This run uses the IHP SG13G2 PDK with a modified .lib file. The gates' delay, capacitance and power values were changed, so the results differ from those of the original IHP SG13G2. The other PDK files (.lef, .gds, wire RC) are unchanged.

--- src/rtl/alu_issue.sv ---
// MIPS execute-stage front end: decodes an instruction bundle into ALU control and
// operands (S1), then captures the ALU result and branch outcome for writeback (S2).
module alu_issue #(
  parameter int unsigned DATA_W = 32,
  parameter int unsigned CNT_W  = 16
) (
  input  logic              clk,
  input  logic              reset,
  input  logic              flush,
  input  logic              in_valid,
  output logic              in_ready,
  input  logic [31:0]       in_instr,
  input  logic [DATA_W-1:0] in_rs_data,
  input  logic [DATA_W-1:0] in_rt_data,
  output logic [DATA_W-1:0] alu_data1,
  output logic [DATA_W-1:0] alu_data2,
  output logic [3:0]        alu_ctrl,
  input  logic [DATA_W-1:0] alu_result,
  input  logic              alu_zero,
  output logic              out_valid,
  input  logic              out_ready,
  output logic [DATA_W-1:0] out_result,
  output logic [4:0]        out_rd,
  output logic              out_we,
  output logic              out_taken,
  output logic [CNT_W-1:0]  retired
);

  localparam logic [3:0] CtrlAnd = 4'b0000;
  localparam logic [3:0] CtrlOr  = 4'b0001;
  localparam logic [3:0] CtrlAdd = 4'b0010;
  localparam logic [3:0] CtrlSub = 4'b0110;
  localparam logic [3:0] CtrlSlt = 4'b0111;
  localparam logic [3:0] CtrlXor = 4'b1100;
  localparam logic [3:0] CtrlNop = 4'b1111;

  typedef enum logic [1:0] {BrNone, BrEq, BrNe} br_e;

  logic        s1_valid;
  logic [4:0]  s1_rd;
  logic        s1_we;
  br_e         s1_br;
  logic        s2_valid;

  logic        s2_adv;
  logic        s1_adv;
  logic        s1_fire;
  logic        accept;

  logic [5:0]        op;
  logic [5:0]        funct;
  logic [3:0]        dec_ctrl;
  logic [DATA_W-1:0] dec_data2;
  logic [4:0]        dec_rd;
  logic              dec_we;
  br_e               dec_br;

  assign op    = in_instr[31:26];
  assign funct = in_instr[5:0];

  assign s2_adv   = !s2_valid || out_ready;
  assign s1_adv   = s1_valid && s2_adv;
  // A flushed S1 entry must never reach S2.
  assign s1_fire  = s1_adv && !flush;
  assign in_ready = !flush && (!s1_valid || s2_adv);
  assign accept   = in_valid && in_ready;
  assign out_valid = s2_valid;

  // Decode opcode/funct into ALU control, operand B select, destination and branch type.
  always_comb begin
    dec_ctrl  = CtrlNop;
    dec_data2 = in_rt_data;
    dec_rd    = in_instr[20:16];
    dec_we    = 1'b0;
    dec_br    = BrNone;
    unique case (op)
      6'b000000: begin
        dec_rd = in_instr[15:11];
        dec_we = 1'b1;
        case (funct)
          6'b100000, 6'b100001: dec_ctrl = CtrlAdd;
          6'b100010, 6'b100011: dec_ctrl = CtrlSub;
          6'b100100:            dec_ctrl = CtrlAnd;
          6'b100101:            dec_ctrl = CtrlOr;
          6'b100110:            dec_ctrl = CtrlXor;
          6'b101010:            dec_ctrl = CtrlSlt;
          default:              dec_we   = 1'b0;
        endcase
      end
      6'b001000, 6'b001001, 6'b001010: begin
        dec_ctrl  = (op == 6'b001010) ? CtrlSlt : CtrlAdd;
        dec_data2 = {{(DATA_W-16){in_instr[15]}}, in_instr[15:0]};
        dec_we    = 1'b1;
      end
      6'b001100, 6'b001101, 6'b001110: begin
        dec_ctrl  = (op == 6'b001100) ? CtrlAnd : (op == 6'b001101) ? CtrlOr : CtrlXor;
        dec_data2 = {{(DATA_W-16){1'b0}}, in_instr[15:0]};
        dec_we    = 1'b1;
      end
      6'b000100, 6'b000101: begin
        dec_ctrl = CtrlSub;
        dec_br   = (op == 6'b000100) ? BrEq : BrNe;
      end
      default: ;
    endcase
    // Writes to $zero are discarded.
    if (dec_rd == 5'd0) dec_we = 1'b0;
  end

  // S1: operand/control register feeding the ALU.
  always_ff @(posedge clk) begin
    if (reset) begin
      s1_valid  <= 1'b0;
      alu_data1 <= '0;
      alu_data2 <= '0;
      alu_ctrl  <= CtrlNop;
      s1_rd     <= '0;
      s1_we     <= 1'b0;
      s1_br     <= BrNone;
    end else if (flush) begin
      s1_valid <= 1'b0;
      alu_ctrl <= CtrlNop;
    end else if (accept) begin
      s1_valid  <= 1'b1;
      alu_data1 <= in_rs_data;
      alu_data2 <= dec_data2;
      alu_ctrl  <= dec_ctrl;
      s1_rd     <= dec_rd;
      s1_we     <= dec_we;
      s1_br     <= dec_br;
    end else if (s1_adv) begin
      s1_valid <= 1'b0;
      alu_ctrl <= CtrlNop;
    end
  end

  // S2: result register handed to writeback, plus the retirement counter.
  always_ff @(posedge clk) begin
    if (reset) begin
      s2_valid   <= 1'b0;
      out_result <= '0;
      out_rd     <= '0;
      out_we     <= 1'b0;
      out_taken  <= 1'b0;
      retired    <= '0;
    end else begin
      if (s1_fire) begin
        s2_valid   <= 1'b1;
        out_result <= alu_result;
        out_rd     <= s1_rd;
        out_we     <= s1_we;
        out_taken  <= (s1_br == BrEq) ? alu_zero : (s1_br == BrNe) ? !alu_zero : 1'b0;
      end else if (out_ready) begin
        s2_valid <= 1'b0;
      end
      if (s2_valid && out_ready) retired <= retired + {{(CNT_W-1){1'b0}}, 1'b1};
    end
  end

endmodule
--- config.mk ---
export PLATFORM = ihp-sg13g2
export DESIGN_NAME = alu_issue
export DESIGN_NICKNAME = d
export VERILOG_FILES = /design/src/rtl/alu_issue.sv
export SDC_FILE = /design/constraint.sdc
export NUM_CORES = 1
export LEC_CHECK = 0
export BUFFER_PORTS_ARGS = -buffer_cell sg13g2_buf_2
export CORE_MARGIN = 30
export CORE_UTILIZATION = 50
export CTS_BUF_LIST = sg13g2_buf_16
export DETAILED_ROUTE_END_ITERATION = 6
export GPL_TIMING_DRIVEN = 0
export LIB_FILES = /design/modified/sg13g2_stdcell_typ_1p20V_25C.lib
export PLACE_DENSITY = 0.83
export SKIP_LAST_GASP = 1
export SYNTH_ARGS = -nofsm -noshare
export SYNTH_HDL_FRONTEND = slang
export SYNTH_SLANG_ARGS = --single-unit
--- constraint.sdc ---
create_clock -name clk -period 1.9 [get_ports clk]
set_clock_uncertainty 0.1 [all_clocks]
set_input_delay 0.285 -clock clk [delete_from_list [all_inputs] [get_ports clk]]
set_output_delay 0.285 -clock clk [all_outputs]
set_load 0.02 [all_outputs]
--- ihp-sg13g2_excerpts/config.mk ---
# From ihp-sg13g2/config.mk (excerpt)
# A value set with ?= is a default, which the design's own settings replace.
export DONT_USE_CELLS += \
sg13g2_lgcp_1 \
sg13g2_sighold \
sg13g2_slgcp_1 \
sg13g2_dfrbp_2
export IO_PLACER_V ?= Metal2
export IO_PLACER_H ?= Metal3
export MIN_ROUTING_LAYER    ?= Metal2
export MAX_ROUTING_LAYER    ?= Metal5
--- ihp-sg13g2_excerpts/tech.lef ---
# From ihp-sg13g2/lef/sg13g2_tech.lef (excerpt)
LAYER Metal1
  TYPE ROUTING ;
  DIRECTION HORIZONTAL ;
  PITCH 0.42 ;
  WIDTH 0.16 ;
END Metal1
LAYER Metal2
  TYPE ROUTING ;
  DIRECTION VERTICAL ;
  PITCH 0.48 ;
  WIDTH 0.20 ;
END Metal2
LAYER Metal3
  TYPE ROUTING ;
  DIRECTION HORIZONTAL ;
  PITCH 0.42 ;
  WIDTH 0.20 ;
END Metal3
LAYER Metal4
  TYPE ROUTING ;
  DIRECTION VERTICAL ;
  PITCH 0.48 ;
  WIDTH 0.20 ;
END Metal4
LAYER Metal5
  TYPE ROUTING ;
  DIRECTION HORIZONTAL ;
  PITCH 0.42 ;
  WIDTH 0.20 ;
END Metal5
# From ihp-sg13g2/lef/sg13g2_stdcell.lef (excerpt)
SITE CoreSite
  CLASS CORE ;
  SIZE 0.48 BY 3.78 ;
END CoreSite
--- ihp-sg13g2_excerpts/setRC.tcl ---
# From ihp-sg13g2/setRC.tcl (excerpt)
# Resistance in kohm and capacitance in pF, per um of wire. Final timing uses extracted values instead.
set_layer_rc -layer Metal2 -resistance 2.53519E-03 -capacitance 1.69121E-04
set_layer_rc -layer Metal3 -resistance 1.54329E-03 -capacitance 1.82832E-04
set_layer_rc -layer Metal4 -resistance 6.31424E-04 -capacitance 1.66454E-04
set_layer_rc -layer Metal5 -resistance 6.84051E-04 -capacitance 8.57431E-05
set_wire_rc -signal -resistance 2.07259E-03 -capacitance 1.73072E-04
set_wire_rc -clock -resistance 2.48603E-03 -capacitance 1.44812E-04
--- ihp-sg13g2_excerpts/modified/cells.lib ---
/* modified .lib (not the original values) */
/* An excerpt, not the whole library; the values are the modified ones that the flow read. It holds,
   for a selection of cell families, the type with the most total area after synthesis of run 1. It
   also covers part of the worst setup path after layout of run 1. Some of that path's arcs have
   their delay table, with only the index points near the path's slews and loads. The other tables
   are samples, cut to their first index points. Other cells, attributes and tables are omitted. */
/* /design/modified/sg13g2_stdcell_typ_1p20V_25C.lib (modified) */
library (sg13g2_stdcell_typ_1p20V_25C) {
  delay_model : table_lookup;
  capacitive_load_unit (1,pf);
  leakage_power_unit : "1pW";
  time_unit : "1ns";
  voltage_unit : "1V";
  nom_voltage : 1.2;
  power_lut_template (POWER_7x7ds1) {
    variable_1 : input_transition_time;
    variable_2 : total_output_net_capacitance;
  }
  lu_table_template (TIMING_DELAY_7x7ds1) {
    variable_1 : input_net_transition;
    variable_2 : total_output_net_capacitance;
  }
  power_lut_template (passive_POWER_7x1ds1) {
    variable_1 : input_transition_time;
  }
  cell (sg13g2_a21oi_1) {
    area : 9.072;
    cell_leakage_power : 161.413;
    pin (Y) {
      direction : "output";
      function : "!((A1*A2)+B1)";
      timing () {
        related_pin : "A2";
        timing_sense : negative_unate;
        timing_type : combinational;
        cell_rise (TIMING_DELAY_7x7ds1) {
          index_1 ("0.0186, 0.0966");
          index_2 ("0.001, 0.0234, 0.039");
          values ( \
            "0.0906601, 0.307644, 0.456717", \
            "0.137155, 0.362401, 0.511706" \
          );
        }
      }
      internal_power () {
        related_pin : "B1";
        rise_power (POWER_7x7ds1) {
          index_1 ("0.0186, 0.0966, 0.174");
          index_2 ("0.001, 0.0234");
          values ( \
            "0.00123468, 0.00148102", \
            "0.00120195, 0.00134401", \
            "0.00128673, 0.00130186" \
          );
        }
      }
    }
    pin (A1) {
      direction : "input";
      capacitance : 0.00434004;
    }
    pin (A2) {
      direction : "input";
      capacitance : 0.00439127;
    }
    pin (B1) {
      direction : "input";
      capacitance : 0.00414474;
    }
  }
  cell (sg13g2_and2_1) {
    area : 9.072;
    cell_leakage_power : 200.911;
    pin (X) {
      direction : "output";
      function : "(A*B)";
      timing () {
        related_pin : "A";
        timing_sense : positive_unate;
        timing_type : combinational;
        cell_rise (TIMING_DELAY_7x7ds1) {
          index_1 ("0.0186, 0.0966, 0.174");
          index_2 ("0.001, 0.0234, 0.039");
          values ( \
            "0.0928165, 0.189115, 0.250299", \
            "0.137882, 0.235543, 0.296621", \
            "0.167455, 0.266273, 0.327667" \
          );
        }
      }
    }
    pin (A) {
      direction : "input";
      capacitance : 0.0032799;
    }
    pin (B) {
      direction : "input";
      capacitance : 0.00327159;
    }
  }
  cell (sg13g2_buf_1) {
    area : 7.2576;
    cell_leakage_power : 158.856;
    pin (X) {
      direction : "output";
      function : "A";
      timing () {
        related_pin : "A";
        timing_sense : positive_unate;
        timing_type : combinational;
        cell_rise (TIMING_DELAY_7x7ds1) {
          index_1 ("0.0186, 0.0966");
          index_2 ("0.001, 0.0234");
          values ( \
            "0.056659, 0.131459", \
            "0.0945907, 0.17012" \
          );
        }
      }
    }
    pin (A) {
      direction : "input";
      capacitance : 0.00230866;
    }
  }
  cell (sg13g2_buf_2) {
    area : 9.072;
    pin (X) {
      direction : "output";
      function : "A";
      timing () {
        related_pin : "A";
        timing_sense : positive_unate;
        timing_type : combinational;
        cell_fall (TIMING_DELAY_7x7ds1) {
          index_1 ("0.0186, 0.0966, 0.174");
          index_2 ("0.001, 0.0468");
          values ( \
            "0.0695944, 0.139728", \
            "0.110955, 0.18257", \
            "0.138147, 0.211934" \
          );
        }
      }
    }
    pin (A) {
      direction : "input";
      capacitance : 0.00267165;
    }
  }
  cell (sg13g2_buf_4) {
    area : 14.5152;
    pin (X) {
      direction : "output";
      function : "A";
      timing () {
        related_pin : "A";
        timing_sense : positive_unate;
        timing_type : combinational;
        cell_rise (TIMING_DELAY_7x7ds1) {
          index_1 ("0.0186, 0.0966, 0.174");
          index_2 ("0.001, 0.0936, 0.156");
          values ( \
            "0.0807835, 0.166978, 0.217163", \
            "0.128321, 0.215864, 0.265788", \
            "0.161959, 0.252321, 0.302052" \
          );
        }
      }
    }
    pin (A) {
      direction : "input";
      capacitance : 0.00377619;
    }
  }
  cell (sg13g2_dfrbpq_1) {
    area : 48.9888;
    cell_leakage_power : 592.199;
    pin (Q) {
      direction : "output";
      function : "IQ";
    }
    pin (CLK) {
      direction : "input";
      capacitance : 0.00382216;
      internal_power () {
        rise_power (passive_POWER_7x1ds1) {
          index_1 ("0.0186, 0.0966, 0.174");
          values ( \
            "0.00740136, 0.00714254, 0.00716022" \
          );
        }
      }
    }
    pin (D) {
      direction : "input";
      capacitance : 0.00195908;
    }
    pin (RESET_B) {
      direction : "input";
      capacitance : 0.00701959;
    }
    ff (IQ,IQN) {
      clear : "RESET_B'";
      clocked_on : "CLK";
      next_state : "D";
    }
  }
  cell (sg13g2_dfrbpq_2) {
    area : 50.8032;
    pin (Q) {
      direction : "output";
      function : "IQ";
      timing () {
        related_pin : "CLK";
        timing_sense : non_unate;
        timing_type : rising_edge;
        cell_rise (TIMING_DELAY_7x7ds1) {
          index_1 ("0.0186, 0.0966, 0.174");
          index_2 ("0.001, 0.0468");
          values ( \
            "0.200975, 0.287094", \
            "0.246034, 0.332142", \
            "0.276858, 0.362947" \
          );
        }
      }
    }
    pin (CLK) {
      direction : "input";
      capacitance : 0.0038351;
    }
    pin (D) {
      direction : "input";
      capacitance : 0.00196413;
    }
    pin (RESET_B) {
      direction : "input";
      capacitance : 0.00708039;
    }
    ff (IQ,IQN) {
      clear : "RESET_B'";
      clocked_on : "CLK";
      next_state : "D";
    }
  }
  cell (sg13g2_inv_1) {
    area : 5.4432;
    cell_leakage_power : 59.853;
    pin (Y) {
      direction : "output";
      function : "!(A)";
      timing () {
        related_pin : "A";
        timing_sense : negative_unate;
        timing_type : combinational;
        cell_rise (TIMING_DELAY_7x7ds1) {
          index_1 ("0.0186, 0.0966");
          index_2 ("0.001, 0.0234");
          values ( \
            "0.0285849, 0.118007", \
            "0.0553684, 0.177057" \
          );
        }
      }
    }
    pin (A) {
      direction : "input";
      capacitance : 0.00289612;
    }
  }
  cell (sg13g2_mux2_1) {
    area : 18.144;
    cell_leakage_power : 347.338;
    pin (X) {
      direction : "output";
      function : "(!S*A0)+(S*A1)";
      timing () {
        related_pin : "A0";
        timing_sense : positive_unate;
        timing_type : combinational;
        cell_rise (TIMING_DELAY_7x7ds1) {
          index_1 ("0.0186, 0.0966, 0.174");
          index_2 ("0.001, 0.0234");
          values ( \
            "0.0964255, 0.182619", \
            "0.13977, 0.226369", \
            "0.169266, 0.256955" \
          );
        }
      }
    }
    pin (A0) {
      direction : "input";
      capacitance : 0.00297519;
    }
    pin (A1) {
      direction : "input";
      capacitance : 0.00308653;
    }
    pin (S) {
      direction : "input";
      capacitance : 0.00540383;
    }
  }
  cell (sg13g2_nand2_1) {
    area : 7.2576;
    cell_leakage_power : 73.121;
    pin (Y) {
      direction : "output";
      function : "!(A*B)";
      timing () {
        related_pin : "B";
        timing_sense : negative_unate;
        timing_type : combinational;
        cell_fall (TIMING_DELAY_7x7ds1) {
          index_1 ("0.0966, 0.174");
          index_2 ("0.001, 0.0234");
          values ( \
            "0.0728272, 0.201373", \
            "0.0902449, 0.239558" \
          );
        }
      }
      internal_power () {
        related_pin : "B";
        rise_power (POWER_7x7ds1) {
          index_1 ("0.0186, 0.0966");
          index_2 ("0.001, 0.0234, 0.039");
          values ( \
            "0.00141943, 0.00152679, 0.00150883", \
            "0.00130842, 0.00142773, 0.00143152" \
          );
        }
      }
    }
    pin (A) {
      direction : "input";
      capacitance : 0.00279935;
    }
    pin (B) {
      direction : "input";
      capacitance : 0.00288878;
    }
  }
  cell (sg13g2_nor2_1) {
    area : 7.2576;
    cell_leakage_power : 101.167;
    pin (Y) {
      direction : "output";
      function : "!(A+B)";
      timing () {
        related_pin : "A";
        timing_sense : negative_unate;
        timing_type : combinational;
        cell_rise (TIMING_DELAY_7x7ds1) {
          index_1 ("0.0186, 0.0966, 0.174");
          index_2 ("0.001, 0.0234");
          values ( \
            "0.0566297, 0.233438", \
            "0.0885743, 0.275454", \
            "0.105932, 0.312115" \
          );
        }
      }
    }
    pin (A) {
      direction : "input";
      capacitance : 0.00310149;
    }
    pin (B) {
      direction : "input";
      capacitance : 0.00297744;
    }
  }
  cell (sg13g2_o21ai_1) {
    area : 9.072;
    cell_leakage_power : 103.845;
    pin (Y) {
      direction : "output";
      function : "!((A1+A2)*B1)";
      timing () {
        related_pin : "A1";
        timing_sense : negative_unate;
        timing_type : combinational;
        cell_rise (TIMING_DELAY_7x7ds1) {
          index_1 ("0.0186, 0.0966");
          index_2 ("0.001, 0.0234");
          values ( \
            "0.0915729, 0.306369", \
            "0.130627, 0.350764" \
          );
        }
      }
    }
    pin (A1) {
      direction : "input";
      capacitance : 0.00397843;
    }
    pin (A2) {
      direction : "input";
      capacitance : 0.00394191;
    }
    pin (B1) {
      direction : "input";
      capacitance : 0.00378736;
    }
  }
  cell (sg13g2_tiehi) {
    area : 7.2576;
    cell_leakage_power : 52.2595;
    pin (L_HI) {
      direction : "output";
      function : "1";
    }
  }
  cell (sg13g2_xor2_1) {
    area : 14.5152;
    cell_leakage_power : 144.157;
    pin (X) {
      direction : "output";
      function : "(A^B)";
      timing () {
        related_pin : "A";
        timing_sense : non_unate;
        timing_type : combinational;
        cell_rise (TIMING_DELAY_7x7ds1) {
          index_1 ("0.0186, 0.0966");
          index_2 ("0.001, 0.0234, 0.039");
          values ( \
            "0.0798676, 0.259307, 0.382205", \
            "0.118782, 0.304323, 0.427621" \
          );
        }
      }
    }
    pin (A) {
      direction : "input";
      capacitance : 0.00563036;
    }
    pin (B) {
      direction : "input";
      capacitance : 0.0050329;
    }
  }
}
# results with the modified .lib
# Cells and area after synthesis of run 1, for the excerpt's cell types
[synth_cell_usage]
columns = ["cell_type", "n", "area_um2"]
rows = [
  ["dfrbpq_1", 133, 6515.5],
  ["nand2_1", 154, 1117.7],
  ["a21oi_1", 90, 816.5],
  ["nor2_1", 83, 602.4],
  ["mux2_1", 21, 381.0],
  ["buf_1", 40, 290.3],
  ["xor2_1", 11, 159.7],
  ["o21ai_1", 11, 99.8],
  ["inv_1", 12, 65.3],
  ["and2_1", 7, 63.5],
  ["buf_2", 7, 63.5],
  ["buf_4", 2, 29.0],
  ["tiehi", 1, 7.3],
  ["types not in the excerpt (18)", 101, 1111.9],
  ["all cells", 673, 11323.4],
]

# Worst setup path after layout of run 1, arc by arc
# With extracted wires. A load is pins plus wire; the timer also models wire resistance, so a delay can differ from the table's value at that load.
[layout_launch]
path_type = "register -> register"
launch_clk_at_ns = 0.3316
[layout_arcs]
columns = ["cell_type", "pins", "edge_in_out", "input_wire_delay_ns", "input_transition_ns", "fanout", "load_pF", "cell_delay_ns"]
rows = [
  ["dfrbpq_2", "CLK->Q", "rise->rise", 0.0000, 0.0244, 6, 0.0267, 0.2524],
  ["nand3b_1", "C->Y", "rise->fall", 0.0003, 0.0785, 1, 0.0037, 0.1178],
  ["buf_2", "A->X", "fall->fall", 0.0000, 0.0789, 4, 0.0153, 0.1238],
  ["nand2_1", "A->Y", "fall->rise", 0.0002, 0.0421, 4, 0.0215, 0.1141],
  ["buf_2", "A->X", "rise->rise", 0.0001, 0.1287, 3, 0.0172, 0.1469],
  ["buf_4", "A->X", "rise->rise", 0.0001, 0.0553, 8, 0.0528, 0.1513],
  ["buf_1", "A->X", "rise->rise", 0.0008, 0.0773, 3, 0.0134, 0.1269],
  ["buf_2", "A->X", "rise->rise", 0.0001, 0.0726, 8, 0.0422, 0.1656],
  ["nand2_1", "B->Y", "rise->fall", 0.0007, 0.1084, 1, 0.0082, 0.1176],
  ["a21oi_1", "A2->Y", "fall->rise", 0.0001, 0.0790, 1, 0.0062, 0.1789],
]
[layout_capture]
arrival_time_ns = 1.8294
required_time_ns = 1.9341
path_slack_ns = 0.1047

# results with the modified .lib
==> impl_metrics.ini, run 1 <==
[clock_network]
clock_latency_ns = 0.33
cts_num_sinks = 133
cts_buffers = 49
cts_hold_buffers = 0
cts_tree = built
ctsHtreeMaxLevel = 5
path_clk_slew_ns = 0.02
clk_path_buf_depth = 3
cts_root_buf = buf_16

[detailed_routing]
route.vias.total = 6019
drtAntennaViolNets = 0
drc_errors = 0
drt_pass1_iterations = 4
drt_iter0_drc = 262
metal2Wirelength_mm = 18.22
metal4WireLength_microns = 658
vias_per_cell = 5.220
drt-total-wl_mm = 33.85
wl_per_cell_microns = 29.36
metal3_length_mm = 14.98

[grt]
grt_pass1_vias = 6208
grt_max_degree = 17
gr-usage-all-layers_pct = 9.945
overflow = 0
antenna_found_initial = 0
grt_pass1_wl_mm = 48.61

[timing]
rsz0062_at_grt = no
fin_ws_ns = 0.1047
hold_viol_final = 0
fin_crit_sh_pct = 94.49
max_freq_mhz = 557.0
maxSlewHeadroom_pct = 85.30
drv_fanout = 1
worst_pin_slew_ns = 0.3685
drv_slew = 0
period_needed_ns = 1.795
setup_viol = 0

[yosys]
yosysWarnings = 1
synthFlopType = dfrbpq_1
yosysSeqAreaShare_pct = 57.54
synth_cell_type_count = 31
synthCells = 673
syn_area_sq_um = 11320
avgSynthCellArea_sq_um = 16.83
ys_ff_latch = 133

[floorplan]
die_x_microns = 210.5
start_util_pct = 51.13
num_rows = 39
io-pin-count = 259
core_area_sq_um = 22150
die_y_microns = 210.5
nWellTaps = 0
die-area_sq_um = 44310

[placed_design]
port_buffers = 245
place_congestion = 0.6078
hpwlAfterDp_mm = 25.95
pre_cts_slack_ns = -0.4161

[setup_path]
crit_fanout = 8
arrival_ns = 1.83
crit_type = reg2reg
end_kind = flip-flop
r2r_setup_slack_ns = 0.10
cp-start-kind = flip-flop
required_ns = 1.93

[job]
max_cap_viol_count = 0

[worst_hold_path]
hold_class = in2reg

[final_layout]
num_antenna_cells = 0
final_net_count = 1284
area_growth_pct = 51.82
drive_gt1_share_pct = 28.71
post-route-util_pct = 77.62

[power_and_ir_drop]
irDropWorstVdd_v = 0.01708
power_density_nw_per_um2 = 481.1
fin_total_pwr_uw = 8271
p_leak_uw = 0.5134

[run_status]
violations = fanout limit
status = finished with violations
-- worst paths after layout --
| kind | cells past startpoint | endpoint | from |
|---|---|---|---|
| setup / recovery | 9 | alu_data1[12] | out_valid |
| hold / removal | 3 | out_result[19] | alu_result[19] |
| setup reg to reg | 9 | alu_data1[12] | out_valid |
| hold reg to reg | 2 | alu_data2[16] | alu_data2[16] |
-- cells in the final DEF, fill, tap and decap left out, types with 5 or more instances in the layout --
master    count
inv_1        17
buf_1        75
nand3_1       6
nor3_1       41
xor2_1       11
and2_1        7
nor2_1       83
mux2_1       21
o21ai_1      11
buf_4         7
buf_16       49
nand2_1     153
a22oi_1       8
nand2b_1      9
dfrbpq_1    132
buf_8         6
tiehi       133
xnor2_1       5
a21oi_1      89
nand4_1       7
buf_2       260
-- metal layers --
| metal | up-vias | share of wire (%) | track usage (%) |
|---|---|---|---|
| Metal5 | - | 0 | 0 |
| Metal2 | 2754 | 54 | 24.98 |
| Metal4 | 0 | 1.9 | 0 |
| Metal3 | 102 | 44 | 15.76 |
| Metal1 | 3163 | - | - |
-- worst max-delay path: stages, from the launching register on --
cell and delay [ns]:
dfrbpq_2 0.25, nand3b_1 0.12, buf_2 0.12, nand2_1 0.11, buf_2 0.15, buf_4 0.15
buf_1 0.13, buf_2 0.17, nand2_1 0.12, a21oi_1 0.18
-- where the power goes --
group / switching [uW] / internal [uW] / total, uW
Combinational: 330 / 195 / 525
Sequential: 32.0 / 2610 / 2650
Clock: 1370 / 3730 / 5100
Total: 1730 / 6540 / 8270
-- kinds of logic after synthesis --
kind of cell / count (synthesis) / share of synthesized area [%]
AO/OA/AOI/OAI: 110 / 8.987
XOR/XNOR: 16 / 2.051
buffers and inverters: 66 / 4.999
flip-flops: 133 / 57.54
multiplexers: 21 / 3.365
other: 1 / 0.06409
AND/OR/NAND/NOR: 326 / 22.99
-- Yosys cell counts (2+ instances only) --
| master | n | area share, % |
|---|---|---|
| nor4_1 | 3 | 0.29 |
| mux2_1 | 21 | 3.4 |
| dfrbpq_1 | 133 | 58 |
| nor2_1 | 83 | 5.3 |
| nand2b_1 | 9 | 0.72 |
| nor2b_1 | 4 | 0.32 |
| nand3_1 | 6 | 0.48 |
| nand2_1 | 154 | 9.9 |
| and2_1 | 7 | 0.56 |
| a21oi_1 | 90 | 7.2 |
| and3_1 | 2 | 0.22 |
| nand3b_1 | 4 | 0.45 |
| inv_1 | 12 | 0.58 |
| nor3_1 | 41 | 3.3 |
| buf_8 | 5 | 1.0 |
| xor2_1 | 11 | 1.4 |
| buf_1 | 40 | 2.6 |
| buf_2 | 7 | 0.56 |
| nand4_1 | 7 | 0.67 |
| buf_4 | 2 | 0.26 |
| o21ai_1 | 11 | 0.88 |
| a22oi_1 | 8 | 0.77 |
| xnor2_1 | 5 | 0.64 |
-- final cells by class --
cell class,instances,area (sq um)
Fill cell,908,4957
Clock buffer,49,2223
Buffer,54,506.2
Sequential cell,133,6517
Multi-Input combinational cell,473,4248
Clock inverter,5,27.22
Timing Repair Buffer,294,2640
Tie cell,133,965.3
Inverter,12,65.32
-- registers in the layout, summed over array words and instances, names as in the netlist, 2 cells and up --
signal / flops
out_rd: 5
s1_br: 2
alu_ctrl: 4
s1_rd: 5
retired: 16
out_result: 32
alu_data2: 32
alu_data1: 32
-- per-stage QoR --
stage | hold slack, ns | instances | setup TNS, ns | cell area, sq um
after floorplan | 0.2535 | 805 | 0 | 12280
after global placement | 0.2859 | 1050 | 0 | 14500
after detailed placement | 0.2926 | 1092 | -14.68 | 14810
after CTS | 0.06196 | 1147 | 0 | 17100
after global routing | 0.07115 | 1153 | 0 | 17190
final | 0.1020 | 1153 | 0 | 17190
-- repair_timing --
item                                    CTS  global route
setup buffers                             1             6
pin swaps                                 0             4
resized for setup                        13            11
endpoints found under the setup margin   63            46
(Power assumes the default switching activity.)
==> run 2, diff against run 1 <==
- CELL_PAD_IN_SITES_DETAIL_PLACEMENT: default -> 1
- CELL_PAD_IN_SITES_GLOBAL_PLACEMENT: default -> 1
- CORE_UTILIZATION: 50 -> 39
# results with the modified .lib
==> run 2 against run 1 <==
The flow still finishes with violations (fanout limit); core utilization fell by 18 points; final area rose by 0.41%; sequential share of layout area down 0.14 points; flip-flop and latch count unchanged; clock-buffer cell count unchanged; first-iteration DRC count down 4.6%; cell count hardly changed; non-clock buffer count shrank 1; hold slack got worse by 0.0031 ns; combinational power rose by 2%; critical endpoint is now alu_data2[19].
==> impl_metrics.ini, run 2 (synthesis results as in run 1) <==
[setup_path]
crit_fanout = 8
arrival_ns = 1.86
required_ns = 1.96
end_kind = flip-flop
cp-start-kind = flip-flop
crit_type = reg2reg

[grt]
gr-usage-all-layers_pct = 9.062
grt_max_degree = 17
grt_pass1_wl_mm = 51.90
antenna_found_initial = 0
grt_pass1_vias = 6548
overflow = 0

[timing]
setup_viol = 0
period_needed_ns = 1.800
drv_fanout = 1
hold_viol_final = 0
worst_pin_slew_ns = 0.3911
fin_crit_sh_pct = 94.75
hold_slack_ns = 0.09886
setup_tns_ns = 0
maxSlewHeadroom_pct = 84.40
rsz0062_at_grt = no
max_freq_mhz = 555.5
drv_slew = 0

[detailed_routing]
vias_per_cell = 5.168
drt_pass1_iterations = 4
drt_iter0_drc = 250
drtAntennaViolNets = 0
drt-total-wl_mm = 36.77
wl_per_cell_microns = 31.91
route.vias.total = 5953
drc_errors = 0

[worst_hold_path]
hold_class = in2reg

[floorplan]
nWellTaps = 0
die_x_microns = 230.4
start_util_pct = 39.18
die_y_microns = 230.4
io-pin-count = 259
core_area_sq_um = 28900
num_rows = 45
die-area_sq_um = 53080

[run_status]
status = finished with violations
violations = fanout limit

[job]
max_cap_viol_count = 0

[power_and_ir_drop]
p_switching_uw = 1774
comb_power_share_pct = 6.5
seq_power_share_pct = 31.8
p_int_uw = 6548
sw_frac_of_total_pct = 21.32
p_leak_uw = 0.7725
pwr-share-clk_pct = 61.8
irDropWorstVdd_v = 0.007552
power_density_nw_per_um2 = 482.1

[final_layout]
top_regs = alu_data1 (32), alu_data2 (32), out_result (32)
final_net_count = 1283
drive_gt1_share_pct = 29.34
num_antenna_cells = 0
final_common_cell = buf_2
layout_common_cells = buf_2, nand2_1, tiehi, dfrbpq_1, a21oi_1
area_growth_pct = 52.44

[clock_network]
cts_tree = built
cts_root_buf = buf_16
cts_buffers = 49
ctsHtreeMaxLevel = 5
cts_num_sinks = 133
clk_path_buf_depth = 3
clock_latency_ns = 0.34
cts_hold_buffers = 0
path_clk_slew_ns = 0.03

[placed_design]
place_congestion = 0.5949
port_buffers = 245
hpwlAfterDp_mm = 29.27
[run 2: cell count changes in the layout (fill, tap and decap cells not counted), sizes merged]
cell / previous run / this run
buf: 397 / 396
[run 2: final timing paths]
kind / startpoint / endpoint / slack [ns] / cells past startpoint
max: s1_valid / alu_data2[19] / 0.1 / 10
min: alu_result[28] / out_result[28] / 0.1 / 3
max reg2reg: s1_valid / alu_data2[19] / 0.1 / 10
min reg2reg: alu_data2[16] / alu_data2[16] / 0.30 / 2
[run 2: power groups by stage]
stage / Sequential, uW / Clock (uW) / Combinational, uW
4_1_cts: 2650 / 5170 / 526
3_3_place_gp: 2660 / 0 / 483
6_report: 2650 / 5140 / 537
2_1_floorplan: 2710 / 0 / 207
5_1_grt: 2650 / 5310 / 591
3_5_place_dp: 2660 / 0 / 516
[run 2: worst max-delay path, stage by stage (launching register included)]
cell,delay [ns]
dfrbpq_2,0.24
nand3b_1,0.11
buf_2,0.14
and2_1,0.12
buf_2,0.12
buf_8,0.11
o21ai_1,0.08
buf_4,0.17
buf_2,0.15
a21oi_1,0.10
nor3_1,0.17
[run 2: through the flow]
step | power, uW | area, sq um | worst slack [ns] | utilization, % | instances
after global placement | 3144 | 14500 | -0.008665 | 50.18 | 1050
after CTS | 8340 | 17110 | -0.01149 | 59.21 | 1147
after detailed placement | 3181 | 14810 | -0.4469 | 51.24 | 1092
after floorplan | 2915 | 12280 | 0.2764 | - | 805
final | 8322 | 17260 | 0.09979 | 59.72 | 1152
after global routing | 8552 | 17260 | 0.004240 | 59.72 | 1152
[run 2: layer usage]
layer | wire length, microns | track usage (%) | up-vias | share of wire, %
Metal1 | - | - | 3155 | -
Metal4 | 285 | 0 | 0 | 0.78
Metal2 | 19590 | 22.26 | 2750 | 53
Metal3 | 16890 | 14.78 | 48 | 46
Metal5 | 0 | 0 | - | 0
[run 2: layout make-up]
cell class                 count  area (sq um)
buffer                        54         511.7
clock buffer                  49          2223
clock inverter                 5         27.22
fill                        1914         11640
inverter                      12         65.32
multi-input combinational    473          4269
sequential                   133          6519
tie                          133         965.3
timing repair buffer         293          2682
[run 2: what timing repair did]
| action | CTS | global route |
|---|---|---|
| gates resized for setup | 17 | 18 |
| pin swaps | 3 | 6 |
| gates cloned | 0 | 0 |
| setup endpoints to repair | 74 | 59 |
| setup buffers | 1 | 5 |
==> run 3, diff against run 2 <==
- RECOVER_POWER: default -> 100
# results with the modified .lib
==> run 3 against run 2 <==
The run still ends with fanout limit unresolved; sequential share of layout area is 0.55 points higher; hold slack better by 0.00077 ns; core utilization is 0.86 points lower; global-route usage stayed put; critical path type unchanged; routed wire length is 0.77% lower.
==> impl_metrics.ini, run 3 (synthesis results as in run 1) <==
[power_and_ir_drop]
seq_power_share_pct = 31.8
sw_frac_of_total_pct = 21.36
comb_power_share_pct = 6.2
p_leak_uw = 0.7664
power_density_nw_per_um2 = 488.0
irDropWorstVdd_v = 0.007167
p_switching_uw = 1773
pwr-share-clk_pct = 61.9
p_int_uw = 6528

[placed_design]
hpwlAfterDp_mm = 29.27
post_dp_cell_area_sq_um = 14810
place_congestion = 0.5949
pre_cts_slack_ns = -0.4469
port_buffers = 245

[floorplan]
die-area_sq_um = 53080
nWellTaps = 0
num_rows = 45
die_y_microns = 230.4
io-pin-count = 259
start_util_pct = 39.18
core_area_sq_um = 28900
die_x_microns = 230.4

[setup_path]
end_kind = flip-flop
r2r_setup_slack_ns = 0.10
crit_chain = nand3b_1 > buf_2 > and2_1 > buf_2 > buf_8 > o21ai_1 > buf_4 > buf_2 > a21oi_1 > nor3_1
regToRegStartpoint = s1_valid
ff2ff_path_depth = 10
cpPeakStageDelay_ns = 0.24
required_ns = 1.96
cpMostUsedCell = buf_2
crit_fanout = 8
arrival_ns = 1.85
cp_num_buf_inv = 5
crit_type = reg2reg
path_delay_family = buffers and inverters
cp_slowest_cell = dfrbpq_2
reg2reg_to = alu_data2[19]
cp-start-kind = flip-flop

[timing]
period_needed_ns = 1.796
rsz0062_at_grt = no
drv_fanout = 1
drv_slew = 0
fin_crit_sh_pct = 94.51
setup_tns_ns = 0
hold_viol_final = 0
maxSlewHeadroom_pct = 84.26
hold_slack_ns = 0.09962
worst_pin_slew_ns = 0.3948
fin_ws_ns = 0.1043
max_freq_mhz = 556.9
setup_viol = 0

[clock_network]
cts_num_sinks = 133
path_clk_slew_ns = 0.03
ctsHtreeMaxLevel = 5
cts_buffers = 49
clk_path_buf_depth = 3
clock_latency_ns = 0.33
cts_tree = built
cts_root_buf = buf_16
cts_hold_buffers = 0

[detailed_routing]
drc_errors = 0
drt-total-wl_mm = 36.48
drtAntennaViolNets = 0
drt_iter0_drc = 248
wl_per_cell_microns = 31.67
drt_pass1_iterations = 4
vias_per_cell = 5.217
route.vias.total = 6010

[grt]
antenna_found_initial = 0
grt_max_degree = 17
grt_pass1_wl_mm = 51.90
overflow = 0
gr-usage-all-layers_pct = 9.062
grt_pass1_vias = 6548

[final_layout]
layout_common_cells = buf_1, nand2_1, tiehi, buf_2, dfrbpq_1
final_area_sq_um = 17010
top_regs = alu_data1 (32), alu_data2 (32), out_result (32)
num_antenna_cells = 0
num-fill-cells = 1971
area_growth_pct = 50.25
final_common_cell = buf_1
final_net_count = 1283
post-route-util_pct = 58.86
drive_gt1_share_pct = 18.14

[worst_hold_path]
whs_path_depth = 3
hold_class = in2reg
worstHoldStart = alu_result[28]
whs_endpoint = out_result[28]

[run_status]
violations = fanout limit
status = finished with violations

[job]
max_cap_viol_count = 0
run 3: changes by cell type in the layout (fill, tap and decap cells not counted):
cell    previous run  this run
buf_2            259       132
buf_8              9         8
and4_2             1         0
buf_1             71       199
and4_1             1         2
run 3: how the worst max path moves through the flow:
stage / start / endpoint / slack, ns / cells past startpoint
after global placement: in_instr[30] / alu_data2[7] / -0.009 / 9
final: s1_valid / alu_data2[19] / 0.10 / 10
after global routing: s1_valid / alu_ctrl[3] / 0.003 / 10
after CTS: out_valid / alu_data2[26] / -0.01 / 11
after floorplan: in_instr[27] / alu_ctrl[0] / 0.28 / 6
after detailed placement: out_ready / alu_data2[26] / -0.45 / 12
run 3: layout make-up:
cell class                      instances  area [sq um]  area share [%]
Buffer                                 54         493.5           2.901
Tie cell                              133         965.3           5.673
Multi-Input combinational cell        473          4267           25.08
Clock inverter                          5         27.22          0.1600
Clock buffer                           49          2223           13.06
Timing Repair Buffer                  293          2453           14.42
Sequential cell                       133          6519           38.32
Inverter                               12         65.32          0.3839
run 3: per-layer routing:
layer,global-route usage [%],up-vias,wire [microns]
Metal3,14.78,58,16760
Metal2,22.26,2794,19280
Metal1,-,3158,-
Metal5,0,-,0
Metal4,0,0,439
run 3: stage by stage:
stage | power, uW | instances
CTS | 8340 | 1147
global route | 8532 | 1152
detailed placement | 3181 | 1092
floorplan | 2915 | 805
finish | 8302 | 1152
global placement | 3144 | 1050
run 3: worst register-to-register path, delay by kind of cell (launching register included):
| kind | cells | stage delay (ns) |
|---|---|---|
| simple gates | 3 | 0.40 |
| flops | 1 | 0.24 |
| buf+inv | 5 | 0.70 |
| compound gates | 2 | 0.18 |
run 3: timing repair:
| item | 4_1_cts | 5_1_grt |
|---|---|---|
| setup endpoints to repair | 74 | 59 |
| setup buffers | 1 | 5 |
| cloned | 0 | 0 |
| pin swaps | 3 | 6 |
| endpoints found under the hold margin | 0 | 0 |
| resized for setup | 17 | 18 |
run 3: power by group through the flow:
stage	clock, uW	sequential, uW	combinational, uW
floorplan	0	2710	207
global placement	0	2660	483
detailed placement	0	2660	516
CTS	5170	2650	526
global route	5310	2650	572
finish	5140	2640	517
